## src/rtl/risc_pkg.sv

```systemverilog
// risc_pkg: shared types and decode helpers for the multi-cycle core.
//   opcode_e  - 4-bit opcode encoding (0 and 11..15 are illegal)
//   state_e   - control FSM states
//   alu_op_e  - internal ALU operation select
//   is_legal / writes_rd / alu_decode - opcode decode helpers
package risc_pkg;

  localparam int OP_W = 4;

  typedef enum logic [3:0] {
    OP_ADD   = 4'd1,
    OP_SUB   = 4'd2,
    OP_AND   = 4'd3,
    OP_OR    = 4'd4,
    OP_XOR   = 4'd5,
    OP_NOT   = 4'd6,
    OP_LOAD  = 4'd7,
    OP_STORE = 4'd8,
    OP_SHL   = 4'd9,
    OP_SHR   = 4'd10
  } opcode_e;

  typedef enum logic [1:0] {
    S_IDLE = 2'd0,
    S_EXEC = 2'd1,
    S_MEM  = 2'd2,
    S_WB   = 2'd3
  } state_e;

  typedef enum logic [3:0] {
    ALU_ADD, ALU_SUB, ALU_AND, ALU_OR, ALU_XOR, ALU_NOT,
    ALU_SHL, ALU_SHR, ALU_PASSA, ALU_PASSB, ALU_NONE
  } alu_op_e;

  function automatic logic is_legal(input logic [OP_W-1:0] op);
    return (op >= 4'd1) && (op <= 4'd10);
  endfunction

  // STORE is the only legal opcode that leaves the register file alone.
  function automatic logic writes_rd(input logic [OP_W-1:0] op);
    return is_legal(op) && (op != OP_STORE);
  endfunction

  function automatic alu_op_e alu_decode(input logic [OP_W-1:0] op);
    case (op)
      OP_ADD:   return ALU_ADD;
      OP_SUB:   return ALU_SUB;
      OP_AND:   return ALU_AND;
      OP_OR:    return ALU_OR;
      OP_XOR:   return ALU_XOR;
      OP_NOT:   return ALU_NOT;
      OP_SHL:   return ALU_SHL;
      OP_SHR:   return ALU_SHR;
      OP_LOAD:  return ALU_PASSA;  // address
      OP_STORE: return ALU_PASSB;  // store data
      default:  return ALU_NONE;
    endcase
  endfunction

endpackage

```

## src/rtl/risc_regfile.sv

```systemverilog
// risc_regfile: NREG x DATA_W register file.
//   i_clk/i_rst_n     - clock, async active-low clear of every register
//   i_we/i_waddr/i_wdata - synchronous write port
//   i_raddr1/o_rdata1, i_raddr2/o_rdata2 - asynchronous read ports
module risc_regfile #(
  parameter int DATA_W = 16,
  parameter int NREG   = 8,
  localparam int RA_W  = $clog2(NREG)
) (
  input  logic              i_clk,
  input  logic              i_rst_n,
  input  logic              i_we,
  input  logic [RA_W-1:0]   i_waddr,
  input  logic [DATA_W-1:0] i_wdata,
  input  logic [RA_W-1:0]   i_raddr1,
  output logic [DATA_W-1:0] o_rdata1,
  input  logic [RA_W-1:0]   i_raddr2,
  output logic [DATA_W-1:0] o_rdata2
);

  logic [NREG-1:0][DATA_W-1:0] r_regs;

  always_ff @(posedge i_clk or negedge i_rst_n) begin
    if (!i_rst_n)  r_regs <= '0;
    else if (i_we) r_regs[i_waddr] <= i_wdata;
  end

  assign o_rdata1 = r_regs[i_raddr1];
  assign o_rdata2 = r_regs[i_raddr2];

endmodule

```

## src/rtl/risc_core_mc.sv

```systemverilog
// risc_core_mc: multi-cycle ALU / load-store core, one instruction in flight.
//   clk, rst_n               - clock, async active-low reset
//   instr/instr_valid/instr_ready - instruction handshake (sampled on acceptance)
//   done/result/zero/illegal - retire pulse and retiring-instruction status
//   mem_req/mem_we/mem_addr/mem_wdata/mem_ack/mem_rdata - data-memory port
module risc_core_mc
  import risc_pkg::*;
#(
  parameter int DATA_W  = 16,
  parameter int NREG    = 8,
  parameter int INSTR_W = 16
) (
  input  logic               clk,
  input  logic               rst_n,
  input  logic [INSTR_W-1:0] instr,
  input  logic               instr_valid,
  output logic               instr_ready,
  output logic               done,
  output logic [DATA_W-1:0]  result,
  output logic               zero,
  output logic               illegal,
  output logic               mem_req,
  output logic               mem_we,
  output logic [DATA_W-1:0]  mem_addr,
  output logic [DATA_W-1:0]  mem_wdata,
  input  logic               mem_ack,
  input  logic [DATA_W-1:0]  mem_rdata
);

  localparam int RA_W  = $clog2(NREG);
  localparam int SH_W  = $clog2(DATA_W);
  localparam int FLD_W = OP_W + 3 * RA_W;

  if (INSTR_W < FLD_W) begin : g_bad_instr_w
    $error("risc_core_mc: INSTR_W too small for opcode + 3 register fields");
  end

  // Only the decoded fields are kept; the low padding bits never matter.
  if (INSTR_W > FLD_W) begin : g_pad
    logic w_unused_pad;
    assign w_unused_pad = ^instr[INSTR_W-FLD_W-1:0];
  end

  state_e              r_state, w_next;
  logic [FLD_W-1:0]    r_instr;
  logic [OP_W-1:0]     w_op;
  logic [RA_W-1:0]     w_rs1, w_rs2, w_rd;
  logic [DATA_W-1:0]   w_a, w_b, w_alu;
  logic                w_is_mem;
  logic [DATA_W-1:0]   r_result, r_mem_addr, r_mem_wdata;
  logic                r_zero, r_mem_we;

  assign w_op     = r_instr[FLD_W-1 -: OP_W];
  assign w_rs1    = r_instr[FLD_W-OP_W-1 -: RA_W];
  assign w_rs2    = r_instr[FLD_W-OP_W-RA_W-1 -: RA_W];
  assign w_rd     = r_instr[RA_W-1:0];
  assign w_is_mem = (w_op == OP_LOAD) || (w_op == OP_STORE);

  // Write data is r_result: every rd-writing opcode has just loaded it on WB entry.
  risc_regfile #(.DATA_W(DATA_W), .NREG(NREG)) u_rf (
    .i_clk    (clk),
    .i_rst_n  (rst_n),
    .i_we     ((r_state == S_WB) && writes_rd(w_op)),
    .i_waddr  (w_rd),
    .i_wdata  (r_result),
    .i_raddr1 (w_rs1),
    .o_rdata1 (w_a),
    .i_raddr2 (w_rs2),
    .o_rdata2 (w_b)
  );

  always_comb begin
    w_alu = '0;
    case (alu_decode(w_op))
      ALU_ADD:   w_alu = w_a + w_b;
      ALU_SUB:   w_alu = w_a - w_b;
      ALU_AND:   w_alu = w_a & w_b;
      ALU_OR:    w_alu = w_a | w_b;
      ALU_XOR:   w_alu = w_a ^ w_b;
      ALU_NOT:   w_alu = ~w_a;
      ALU_SHL:   w_alu = w_a << w_b[SH_W-1:0];
      ALU_SHR:   w_alu = w_a >> w_b[SH_W-1:0];
      ALU_PASSA: w_alu = w_a;
      ALU_PASSB: w_alu = w_b;
      default:   w_alu = '0;
    endcase
  end

  // FSM: state register
  always_ff @(posedge clk or negedge rst_n) begin
    if (!rst_n) r_state <= S_IDLE;
    else        r_state <= w_next;
  end

  // FSM: next state
  always_comb begin
    w_next = r_state;
    case (r_state)
      S_IDLE: if (instr_valid) w_next = S_EXEC;
      S_EXEC: w_next = w_is_mem ? S_MEM : S_WB;
      S_MEM:  if (mem_ack) w_next = S_WB;
      S_WB:   w_next = S_IDLE;
      default: w_next = S_IDLE;
    endcase
  end

  // FSM: outputs. Handshake/strobes decode straight from state so reset
  // drops mem_req without waiting for an edge.
  always_comb begin
    instr_ready = (r_state == S_IDLE);
    mem_req     = (r_state == S_MEM);
    done        = (r_state == S_WB);
    illegal     = (r_state == S_WB) && !is_legal(w_op);
  end

  // Datapath registers. result/zero load on the edge entering WB so they are
  // valid in the same cycle as done.
  always_ff @(posedge clk or negedge rst_n) begin
    if (!rst_n) begin
      r_instr     <= '0;
      r_result    <= '0;
      r_zero      <= 1'b1;
      r_mem_addr  <= '0;
      r_mem_wdata <= '0;
      r_mem_we    <= 1'b0;
    end else begin
      case (r_state)
        S_IDLE: if (instr_valid) r_instr <= instr[INSTR_W-1 -: FLD_W];
        S_EXEC: begin
          r_mem_addr  <= w_a;
          r_mem_wdata <= w_b;
          r_mem_we    <= (w_op == OP_STORE);
          if (!w_is_mem && is_legal(w_op)) begin
            r_result <= w_alu;
            r_zero   <= (w_alu == '0);
          end
        end
        S_MEM: if (mem_ack) begin
          r_result <= r_mem_we ? r_mem_wdata : mem_rdata;
          r_zero   <= ((r_mem_we ? r_mem_wdata : mem_rdata) == '0);
        end
        default: ;
      endcase
    end
  end

  assign result    = r_result;
  assign zero      = r_zero;
  assign mem_addr  = r_mem_addr;
  assign mem_wdata = r_mem_wdata;
  assign mem_we    = r_mem_we;

endmodule

```

## config.mk

```make
export PLATFORM = ihp-sg13g2
export DESIGN_NAME = risc_core_mc
export DESIGN_NICKNAME = d
export VERILOG_FILES = /design/src/rtl/risc_pkg.sv /design/src/rtl/risc_regfile.sv /design/src/rtl/risc_core_mc.sv
export SDC_FILE = /design/constraint.sdc
export NUM_CORES = 1
export LEC_CHECK = 0
export BUFFER_PORTS_ARGS = -buffer_cell sg13g2_buf_4
export CORE_MARGIN = 25
export CORE_UTILIZATION = 25
export DETAILED_ROUTE_END_ITERATION = 10
export SYNTH_ARGS = -nofsm -noshare
export SYNTH_HDL_FRONTEND = slang
export SYNTH_HIERARCHICAL = 1
export SYNTH_SLANG_ARGS = --single-unit
```

## constraint.sdc

```tcl
create_clock -name clk -period 2.57 [get_ports clk]
set_clock_uncertainty 0.1 [all_clocks]
set_input_delay 0.3855 -clock clk [delete_from_list [all_inputs] [get_ports clk]]
set_output_delay 0.3855 -clock clk [all_outputs]
set_load 0.01 [all_outputs]
```

Yosys cells after proc, flatten, opt, wreduce, memory -nomap -nowiden
Memories as Yosys holds them, arrays and structs flattened.
Cells that the tools add are included.
Word-level totals
  flip-flop bits (word level): 193
  memory bits (read-only): 64
  input port bits: 36
  output and inout port bits: 54
  memories: 1
Memory list
  (no name shown): depth 16, bits a word 4, read ports 1, clocked after Yosys merged registers in 0, wr ports 0, RTL line risc_pkg.sv:45  | case (op)
Cells by class
  add/subtract/negate cells: 2
  order comparisons: 6
  equal/unequal tests: 18
  shift operators: 2
  multiplexer cells: 19
  bitwise gates (word level): 4
  reductions and logical operators: 17
Operators with widths (number)
  $pmux 16 s10: 1
  $bwmux 128: 1
  $bmux 16 s3: 2
  $mux 16: 6
  $demux 16 s3: 1
  $logic_not 16->1: 2
  $pmux 16 s2: 1
  $eq 4x3->1 const B: 5
  $add 16x16->16: 1
  $and 16x16->16: 1
  $not 16->16: 1
  $or 16x16->16: 1
  $shl 16x4->16: 1
  $shr 16x4->16: 1
  $sub 16x16->16: 1
  $xor 16x16->16: 1
  $eq 4x4->1 const B: 3
  $lt 3x4->1 const B: 3
  $eq 4x2->1 const B: 2
  $pmux 2 s4: 1
  $logic_and 1x1->1: 6
  $eq 2x2->1 const B: 2
  $eq 4x1->1 const B: 1
  $ge 4x1->1 const B: 1
  other kinds (16): 22

Logic depth before layout (Yosys ltp)
Gate-level depths: netlist (run 1).
  depth after elaboration: 7
  gate-level depth with buffers: 20

Hierarchy
The synthesis (run 1) kept the hierarchy.
Modules (own cells, without submodules)
  risc_core_mc: times used 1, cells each 975, area each 13013.3 um^2
  risc_regfile: times used 1, cells each 418, area each 12530.2 um^2

Least setup slack after synthesis (run 1)
No wires, ideal clock.
  kind: reg2reg
  from: reg r_instr[5]
  to: reg r_zero, in the netlist zero
  arrival time: 2.574 ns
  slack: -0.240 ns
  cell stages (with the launch flop): 20
  period minus slack after synthesis: 2.810 ns
  path through: dfrbpq_1 -> buf_4 -> buf_8 -> mux4_1 -> mux2_1 -> buf_16 -> nor4_2 -> and4_1 -> buf_4 -> nand3_1 -> buf_2 -> and3_1 -> nor3_2 -> nor3_1 -> a221oi_1 -> o21ai_1 -> nor4_2 -> nand3b_1 -> nor4_1 -> a221oi_1
Between the ends
  word-level cells in the longest chain between the ends: 7
  elaborated cells on any way between the ends: 13
  those cells by class: 2 x add/sub; 2 x shift; 5 x mux; 3 x bitwise; 1 x reduce/logical
RTL lines
  start: declaration: RTL line risc_core_mc.sv:45  | logic [FLD_W-1:0] r_instr;
  start signal: assignment: RTL line risc_core_mc.sv:128  | S_IDLE: if (instr_valid) r_instr <= instr[INSTR_W-1 -: FLD_W];
  $bmux 16 s3 (*): RTL line risc_regfile.sv:29  | assign o_rdata2 = r_regs[i_raddr2];
  $mux 16 (implied by the code) (*): RTL line risc_regfile.sv:29
  named net w_b[5]: RTL line risc_core_mc.sv:48  | logic [DATA_W-1:0] w_a, w_b, w_alu;
  $sub 16x16->16, or another cell as far along: RTL line risc_core_mc.sv:76  | ALU_SUB: w_alu = w_a - w_b;
  $pmux 16 s10 (*): RTL line risc_core_mc.sv:74  | case (alu_decode(w_op))
  $logic_not 16->1 (*): RTL line risc_core_mc.sv:135  | r_zero <= (w_alu == '0);
  $mux 1 (*): RTL line risc_core_mc.sv:133  | if (!w_is_mem && is_legal(w_op)) begin
  $pmux 1 s2 (*): RTL line risc_core_mc.sv:127  | case (r_state)
  end signal: assignment: RTL line risc_core_mc.sv:135
  end signal: assignment: RTL line risc_core_mc.sv:140  | r_zero <= ((r_mem_we ? r_mem_wdata : mem_rdata) == '0);
  end: declaration: RTL line risc_core_mc.sv:51  | logic r_zero, r_mem_we;
The timed path passes the listed nets; every way through them passes the cells marked *. The select of a mux whose other input is x is not followed.
A chain may end at the register's enable or synchronous reset.

Final worst setup path (run 1)
  from: reg r_instr[5]
  to: reg r_zero, in the netlist zero
Between the ends
  word-level cells in the longest chain between the ends: 7
  elaborated cells on any way between the ends: 13
  those cells by class: 2 x add/sub; 2 x shift; 5 x mux; 3 x bitwise; 1 x reduce/logical
RTL lines (RTL line)
  $bmux 16 s3 (*): risc_regfile.sv:29
  $mux 16 (implied by the code) (*): risc_regfile.sv:29
  named net w_b[3]: risc_core_mc.sv:48
  $sub 16x16->16, or another cell as far along: risc_core_mc.sv:76
  $pmux 16 s10 (*): risc_core_mc.sv:74
  $logic_not 16->1 (*): risc_core_mc.sv:135
  $mux 1 (*): risc_core_mc.sv:133
  $pmux 1 s2 (*): risc_core_mc.sv:127
Marked as above.

==> impl_metrics.py, run 1 <==
metrics = {
    "status": {
        "status": "complete, but fails checks",
        "violations": "fanout limit, setup timing",
    },
    "routing": {
        "initialDrtViolationCount": 1099,
        "wl_um": 71600,
        "drt-wirelength-per-cell_um": 36.5,
        "drt-metal2-wl_um": 32900,
        "ant_nets": 0,
        "wl_metal4_um": 3630,
        "drtPass1Iterations": 5,
        "drc": 0,
        "vias": 13351,
        "wl_metal3_um": 34800,
        "viasPerCell": 6.80,
    },
    "floorplanning": {
        "die_w_um": 370,
        "die_y_um": 370,
        "taps": 0,
        "num_rows": 84,
        "top_level_ports": 90,
        "fp.dieArea_sq_mm": 0.137,
        "core_area_sq_mm": 0.101,
        "initial_core_util_pct": 25.2,
    },
    "synthesis": {
        "synth-xor-area-share_pct": 2.33,
        "synth_nets": 1429,
        "synthDistinctLibCells": 44,
        "yosys_register_bits": 193,
        "synth_cells": 1393,
        "yosysSeqAreaShare_pct": 37.0,
        "synthSimpleGateAreaFrac_pct": 13.5,
        "synth_top_flop_cell": "dfrbpq_1",
        "synth_comb_area_leader": "multiplexers",
        "muxShareOfSynthArea_pct": 28.8,
        "synth_compound_area_share_pct": 10.4,
        "syn_area_per_cell_sq_um": 18.3,
        "yosysWarnings": 4,
        "synth_area_sq_mm": 0.0255,
    },
    "critical_path": {
        "path_max_fanout": 5,
        "arrival_ns": 3.16,
        "setup.worst_path.end_class": "flip-flop",
        "cp_data_required_time_ns": 2.63,
        "worstSetupPathType": "reg2reg",
        "cp-start-kind": "flip-flop",
    },
    "timing": {
        "slew_headroom_pct": 77.4,
        "drv_fanout": 1,
        "finalSetupViolCount": 12,
        "fin_ws_ns": -0.531,
        "fin_crit_ns": 3.10,
        "maxSlewViolCount": 0,
        "rsz0062_at_grt": "true",
        "fin_crit_sh_pct": 121,
        "tightest_slew_ns": 0.566,
        "finalHoldViolations": 0,
        "fmax_ghz": 0.323,
    },
    "cts": {
        "clk_latency_ns": 0.30,
        "clockBufferDepth": 3,
        "numCtsBuffers": 49,
        "clk_pin_slew_ns": 0.03,
        "cts_max_level": 5,
        "cts_tree": "done",
        "cts_sinks": 193,
        "cts_root_buffer": "buf_16",
    },
    "global_routing": {
        "grt_pass1_vias": 13680,
        "grt_max_degree": 17,
        "antenna_found_initial": 0,
        "grt.total_usage_pct": 6.72,
        "overflow": 0,
        "grt_pass1_wl_um": 105000,
    },
    "finish": {
        "layout_commonest_cell": "buf_1",
        "regArea_sq_mm": 0.00946,
        "fill_cells": 6467,
        "mostFrequentLayoutCells": "473 x buf_1, 218 x mux2_1, 192 x dfrbpq_1",
        "syn2layout_area_growth_pct": 27.5,
        "final_nets": 1998,
        "diodes": 0,
        "layout-drive-gt1-share_pct": 17.2,
        "multi_input_area_sq_mm": 0.0142,
    },
    "worst_hold_path": {
        "hold_path.class": "reg2reg",
    },
    "placed_design": {
        "gp_congestion": 0.563,
        "pre_cts_ws_ns": -0.543,
        "dp_hpwl_um": 57100,
        "io_buffers": 86,
    },
    "flow_run": {
        "maxCapViolCount": 0,
    },
}
## worst max-delay path, cell delays in order (launching register included)
cell      delay (ns)
dfrbpq_2        0.23
buf_16          0.10
buf_16          0.07
mux4_1          0.21
mux2_1          0.14
buf_1           0.08
nor4_2          0.17
buf_8           0.13
buf_8           0.07
a21oi_2         0.03
xnor2_1         0.12
xnor2_1         0.13
a21o_1          0.15
and3_1          0.10
o21ai_1         0.21
buf_8           0.14
a21oi_2         0.06
nor4_2          0.19
nand4_1         0.23
nor4_2          0.16
a221oi_1        0.11
## area by class of cell
class / instances / area share [%]
inverter: 35 / 0.596
clock buffer: 50 / 6.84
multi-input combinational: 1008 / 43.7
clock inverter: 1 / 0.0167
sequential: 193 / 29.0
timing repair buffer: 675 / 19.8
## registers in the layout, indices dropped and copies added (netlist names)
| name | count |
|---|---|
| mem_addr | 16 |
| mem_we | 1 |
| result | 16 |
| r_instr | 13 |
| u_rf/r_regs | 128 |
| r_state | 2 |
| zero | 1 |
| mem_wdata | 16 |
## cells in the mapped netlist, drive strengths merged, types with 19 or more instances
cell type	instances	area, sq um
nand3	42	381
buf	157	1840
xnor2	30	435
nand2b	30	283
a21oi	84	778
inv	35	194
a221oi	20	290
dfrbpq	193	9450
o21ai	106	962
a21o	19	245
a22oi	36	391
nor2	79	584
nand2	89	660
mux2	244	4460
mux4	76	2900
nor3	39	368
## metrics by stage
step           TNS, ns  instances  hold WS [ns]  util (%)  instance area, sq um
6_report         -4.34       1962         0.187      32.1                 32600
2_1_floorplan   -0.133       1393         0.188         -                 25600
5_1_grt          -6.08       1962         0.178      32.1                 32600
3_5_place_dp     -3.27       1851         0.182      29.2                 29600
4_1_cts          -2.95       1950         0.164      31.9                 32300
3_3_place_gp     -2.77       1851         0.177      29.2                 29600
## repair_timing
item / in CTS / in global routing
pin swaps: 37 / 44
setup buffers: 50 / 18
gates resized for setup: 44 / 24
hold buffers: 0 / 0
endpoints found under the setup margin: 11 / 14
## logic make-up after synthesis
group	after synthesis
XOR/XNOR	41
AND/OR/NAND/NOR	382
multiplexers	320
flip-flops	193
buffers and inverters	192
AO/OA/AOI/OAI	265
## worst paths after layout
kind | startpoint | endpoint | slack [ns] | cells after the start
setup / recovery | r_instr[5]$_DFFE_PN0P_ | zero$_DFFE_PN1P_ | -0.53 | 20
hold / removal | mem_addr[4]$_DFFE_PN0P_ | mem_addr[4]$_DFFE_PN0P_ | 0.19 | 2
setup reg to reg | r_instr[5]$_DFFE_PN0P_ | zero$_DFFE_PN1P_ | -0.53 | 20
max in group asynchronous | rst_n | mem_addr[1]$_DFFE_PN0P_ | 1.41 | 4
min in group asynchronous | rst_n | u_rf/r_regs[54]$_DFFE_PN0P_ | 0.37 | 2
hold reg to reg | mem_addr[4]$_DFFE_PN0P_ | mem_addr[4]$_DFFE_PN0P_ | 0.19 | 2
## per-layer routing
| metal | global-route usage [%] | part of all wire, % | vias to the layer above |
|---|---|---|---|
| Metal1 | - | - | 6437 |
| Metal2 | 15.1 | 46 | 6331 |
| Metal3 | 11.8 | 49 | 563 |
| Metal4 | 0.215 | 5.1 | 20 |
| Metal5 | 0 | 0.23 | - |
Power of run 1 is left out: the tool's default activity adds up to more than one toggle a clock period on the data nets, which glitch-free logic cannot reach.
==> inputs of run 2 (changes only) <==
Settings changed: CELL_PAD_IN_SITES_DETAIL_PLACEMENT set to 1, CELL_PAD_IN_SITES_GLOBAL_PLACEMENT set to 1, CTS_CLUSTER_SIZE set to 8, PLACE_DENSITY_LB_ADDON set to 0.1.
==> run 2 against run 1 <==
The run still ends with fanout limit, setup timing unresolved. Flip-flop and latch count stayed put. Fmax up 2.4%. Die area unchanged. Register-to-register slack gained 0.07 ns. Critical path type unchanged.
==> impl_metrics.py, run 2 (synthesis gave the netlist of run 1 again) <==
metrics = {
    "status": {
        "status": "complete, but fails checks",
        "violations": "fanout limit, setup timing",
    },
    "finish": {
        "top_register": "u_rf/r_regs",
        "syn2layout_area_growth_pct": 33.5,
        "final_nets": 2123,
        "layout-drive-gt1-share_pct": 20.1,
        "mostFrequentLayoutCells": "534 x buf_1, 218 x mux2_1, 191 x dfrbpq_1",
        "largest_reg_flops": 128,
        "layout_commonest_cell": "buf_1",
        "fill_cells": 7151,
        "diodes": 0,
        "post-route-util_pct": 33.7,
    },
    "global_routing": {
        "grt.total_usage_pct": 7.99,
        "grt_pass1_wl_um": 120000,
        "overflow": 0,
        "grt_pass1_vias": 14603,
        "antenna_found_initial": 0,
        "grt_max_degree": 17,
    },
    "routing": {
        "wl_metal3_um": 38600,
        "initialDrtViolationCount": 600,
        "drtPass1Iterations": 4,
        "ant_nets": 0,
        "top_layer_used": "Metal4",
        "wl_um": 83500,
        "drc": 0,
        "viasPerCell": 6.33,
        "drt-wirelength-per-cell_um": 40.0,
        "drt-metal2-wl_um": 43800,
        "vias": 13202,
        "wl_metal4_um": 1180,
    },
    "critical_path": {
        "r2r_cells": 20,
        "timing.rr.end": "zero$_DFFE_PN1P_",
        "cp_data_required_time_ns": 2.65,
        "cp-start-kind": "flip-flop",
        "r2r_slack_ns": -0.46,
        "arrival_ns": 3.11,
        "path_max_fanout": 7,
        "worstSetupPathType": "reg2reg",
        "setup.worst_path.end_class": "flip-flop",
        "rr_startpoint": "r_instr[5]$_DFFE_PN0P_",
    },
    "cts": {
        "cts_sinks": 193,
        "cts_tree": "done",
        "clk_latency_ns": 0.32,
        "clk_pin_slew_ns": 0.02,
        "numCtsBuffers": 49,
        "cts_root_buffer": "buf_16",
        "clockBufferDepth": 3,
        "cts_max_level": 5,
    },
    "floorplanning": {
        "taps": 0,
        "die_w_um": 370,
        "fp.dieArea_sq_mm": 0.137,
        "die_y_um": 370,
        "core_area_sq_mm": 0.101,
        "top_level_ports": 90,
        "initial_core_util_pct": 25.2,
        "num_rows": 84,
    },
    "timing": {
        "finalHoldViolations": 0,
        "rsz0062_at_grt": "true",
        "finalSetupViolCount": 12,
        "drv_fanout": 1,
        "fin_ws_ns": -0.458,
        "maxSlewViolCount": 0,
        "fmax_ghz": 0.330,
        "slew_headroom_pct": 84.6,
        "fin_crit_ns": 3.03,
        "fin_crit_sh_pct": 118,
        "tightest_slew_ns": 0.385,
    },
    "flow_run": {
        "maxCapViolCount": 0,
    },
    "placed_design": {
        "io_buffers": 86,
        "dp_hpwl_um": 68200,
        "gp_congestion": 0.481,
        "pre_cts_ws_ns": -0.691,
    },
    "worst_hold_path": {
        "hold_path.class": "in2reg",
        "min_from": "instr[14]",
        "min_path_cells": 2,
        "min_to": "r_instr[11]$_DFFE_PN0P_",
    },
}
run 2: how the worst max path moves through the flow:
stage / depth (start not counted) / to / slack, ns / start
2_1_floorplan: 18 / zero$_DFFE_PN1P_ / -0.09 / r_instr[5]$_DFFE_PN0P_
3_3_place_gp: 19 / zero$_DFFE_PN1P_ / -0.62 / r_instr[5]$_DFFE_PN0P_
3_5_place_dp: 19 / zero$_DFFE_PN1P_ / -0.69 / r_instr[5]$_DFFE_PN0P_
4_1_cts: 20 / zero$_DFFE_PN1P_ / -0.43 / r_instr[8]$_DFFE_PN0P_
5_1_grt: 21 / zero$_DFFE_PN1P_ / -0.66 / r_instr[8]$_DFFE_PN0P_
6_report: 20 / zero$_DFFE_PN1P_ / -0.46 / r_instr[5]$_DFFE_PN0P_
run 2: per-layer routing:
| layer | vias to the layer above | track usage [%] |
|---|---|---|
| Metal2 | 6324 | 18.9 |
| Metal3 | 170 | 13.4 |
| Metal4 | 0 | 0.0862 |
| Metal1 | 6708 | - |
| Metal5 | - | 0 |
run 2: repair_timing:
item / 4_1_cts / 5_1_grt
endpoints found under the setup margin: 13 / 71
gates resized for setup: 81 / 39
setup buffers: 67 / 28
pin swaps: 59 / 46
hold endpoints to repair: 0 / 0
hold buffers: 0 / 0
run 2: critical path, cell delays in order (launching register included):
cell and delay (ns):
dfrbpq_2 0.21, buf_8 0.11, mux4_1 0.22, mux2_2 0.18, buf_8 0.10, buf_16 0.08
mux2_1 0.14, buf_1 0.08, mux2_1 0.13, buf_1 0.07, mux2_1 0.13, a22oi_1 0.12
nand3_1 0.14, a21o_1 0.16, nor4_2 0.17, nand4_1 0.17, nor3_2 0.09, buf_2 0.12
nand4_1 0.12, nor4_2 0.16, a221oi_1 0.09
run 2: layout make-up:
type                            instances  area [sq um]  area share [%]
Multi-Input combinational cell       1008         14300            42.0
Sequential cell                       193          9460            27.7
Timing Repair Buffer                  800          7900            23.2
Clock buffer                           50          2230            6.54
Inverter                               35           198           0.580
Clock inverter                          1          5.44          0.0160
run 2: metrics by stage:
step / hold slack, ns / TNS, ns / cell area (sq um) / cells
2_1_floorplan: 0.188 / -0.133 / 25600 / 1393
3_3_place_gp: 0.175 / -4.16 / 30700 / 1968
3_5_place_dp: 0.179 / -4.45 / 30700 / 1970
4_1_cts: 0.118 / -3.57 / 33800 / 2082
5_1_grt: 0.0685 / -6.18 / 34100 / 2087
6_report: 0.167 / -3.27 / 34100 / 2087
Power of run 2 is left out for the same reason.
==> inputs of run 3 (changes only) <==
Settings changed: CORE_UTILIZATION 25 to 35.
==> run 3 against run 2 <==
The flow still finishes with violations (fanout limit, setup timing). Final area decreased by 5.0%. Worst hold slack got worse by 0.078 ns. Sequential share of layout area increased by 1.5 points. First-iteration DRC count increased by 15%. Global-route usage increased by 1.6 points. Utilization increased by 11 points. Die area decreased by 25%. Non-clock buffer count decreased by 62. Critical path depth unchanged. Critical path type unchanged. Largest cell class unchanged.
==> impl_metrics.py, run 3 (synthesis gave the netlist of run 1 again) <==
metrics = {
    "status": {
        "status": "complete, but fails checks",
        "violations": "fanout limit, setup timing",
    },
    "critical_path": {
        "cp-start-kind": "flip-flop",
        "arrival_ns": 3.15,
        "r2r_slack_ns": -0.43,
        "path_max_fanout": 8,
        "worstSetupPathType": "reg2reg",
        "setup.worst_path.end_class": "flip-flop",
        "cp_data_required_time_ns": 2.72,
    },
    "floorplanning": {
        "die_w_um": 320,
        "die_y_um": 320,
        "taps": 0,
        "fp.dieArea_sq_mm": 0.103,
        "num_rows": 71,
        "initial_core_util_pct": 35.3,
        "top_level_ports": 90,
        "core_area_sq_mm": 0.0723,
    },
    "finish": {
        "final_nets": 2061,
        "layout_commonest_cell": "buf_1",
        "syn2layout_area_growth_pct": 26.8,
        "largest_reg_flops": 128,
        "fin_area_sq_mm": 0.0324,
        "top_register": "u_rf/r_regs",
        "layout-drive-gt1-share_pct": 17.1,
        "diodes": 0,
        "mostFrequentLayoutCells": "522 x buf_1, 224 x mux2_1, 191 x dfrbpq_1",
    },
    "cts": {
        "clockBufferDepth": 3,
        "numCtsBuffers": 49,
        "cts_sinks": 193,
        "clk_latency_ns": 0.39,
        "cts_root_buffer": "buf_8",
        "clk_pin_slew_ns": 0.04,
        "cts_max_level": 5,
        "cts_tree": "done",
        "holdBufCountCts": 0,
    },
    "placed_design": {
        "place_area_sq_mm": 0.0304,
        "io_buffers": 86,
        "gp_congestion": 0.485,
        "pre_cts_ws_ns": -0.532,
        "dp_hpwl_um": 61800,
    },
    "timing": {
        "rsz0062_at_grt": "true",
        "drv_fanout": 1,
        "maxSlewViolCount": 0,
        "fin_crit_ns": 3.00,
        "finalSetupViolCount": 11,
        "finalSetupTns_ns": -3.15,
        "fmax_ghz": 0.333,
        "fin_ws_ns": -0.429,
        "tightest_slew_ns": 0.535,
        "slew_headroom_pct": 78.7,
        "finalHoldViolations": 0,
        "fin_crit_sh_pct": 117,
    },
    "global_routing": {
        "grt_max_degree": 17,
        "grt_pass1_wl_um": 111000,
        "antenna_found_initial": 0,
        "grt.total_usage_pct": 9.57,
        "overflow": 0,
        "grt_pass1_vias": 13912,
    },
    "flow_run": {
        "maxCapViolCount": 0,
    },
    "routing": {
        "drc": 0,
        "top_layer_used": "Metal4",
        "wl_metal4_um": 1820,
        "drt-metal2-wl_um": 41300,
        "initialDrtViolationCount": 688,
        "viasPerCell": 6.48,
        "wl_metal3_um": 32700,
        "drtPass1Iterations": 5,
        "vias": 13123,
        "ant_nets": 0,
        "drt-wirelength-per-cell_um": 37.4,
        "wl_um": 75800,
    },
    "worst_hold_path": {
        "hold_path.class": "in2reg",
    },
}
==> run 3: cell count changes in the layout (fill, tap and decap cells not counted), sizes merged <==
cell	delta
buf	-62
==> run 3: final cells by class <==
| cell class | count | area [sq um] |
|---|---|---|
| multi-input combinational | 1008 | 14200 |
| clock buffer | 50 | 1510 |
| fill | 4953 | 39900 |
| clock inverter | 1 | 5.44 |
| sequential | 193 | 9460 |
| inverter | 35 | 196 |
| timing repair buffer | 738 | 7000 |
==> run 3: timing repair <==
action / 4_1_cts / 5_1_grt
pin swaps: 41 / 37
endpoints found under the setup margin: 12 / 13
gates cloned: 0 / 0
setup buffers: 26 / 18
gates resized for setup: 34 / 24
==> run 3: metal layers <==
metal | GRT usage, % | vias up
Metal1 | - | 6566
Metal2 | 24.2 | 6303
Metal3 | 14.9 | 254
Metal4 | 0.0994 | 0
Metal5 | 0 | -
==> run 3: metrics by stage <==
| stage | hold slack, ns | cells | util [%] |
|---|---|---|---|
| 6_report | 0.0888 | 2025 | 44.8 |
| 3_3_place_gp | 0.175 | 1938 | 42.0 |
| 4_1_cts | 0.0515 | 2010 | 44.6 |
| 5_1_grt | 0.0395 | 2025 | 44.8 |
| 3_5_place_dp | 0.178 | 1938 | 42.0 |
| 2_1_floorplan | 0.188 | 1393 | - |
==> run 3: worst paths after layout <==
kind | from | endpoint | cells past startpoint
min reg2reg | mem_addr[0]$_DFFE_PN0P_ | mem_addr[0]$_DFFE_PN0P_ | 2
min in group asynchronous | rst_n | result[5]$_DFFE_PN0P_ | 2
max in group asynchronous | rst_n | result[0]$_DFFE_PN0P_ | 4
max reg2reg | r_instr[5]$_DFFE_PN0P_ | zero$_DFFE_PN1P_ | 20
max | r_instr[5]$_DFFE_PN0P_ | zero$_DFFE_PN1P_ | 20
min | instr[12] | r_instr[9]$_DFFE_PN0P_ | 2
==> run 3: critical path, stage by stage, from the launching register on <==
cell,delay [ns]
dfrbpq_2,0.23
buf_8,0.11
mux4_1,0.22
mux2_1,0.15
buf_8,0.11
nor4_2,0.14
buf_2,0.14
buf_8,0.09
and4_2,0.20
or2_2,0.11
xnor2_1,0.13
a22oi_1,0.14
a21oi_2,0.14
buf_1,0.11
nor3_2,0.03
o21ai_1,0.11
a22oi_1,0.10
xnor2_1,0.12
a221oi_1,0.10
buf_2,0.12
a221oi_1,0.13
Power of run 3 is left out for the same reason.
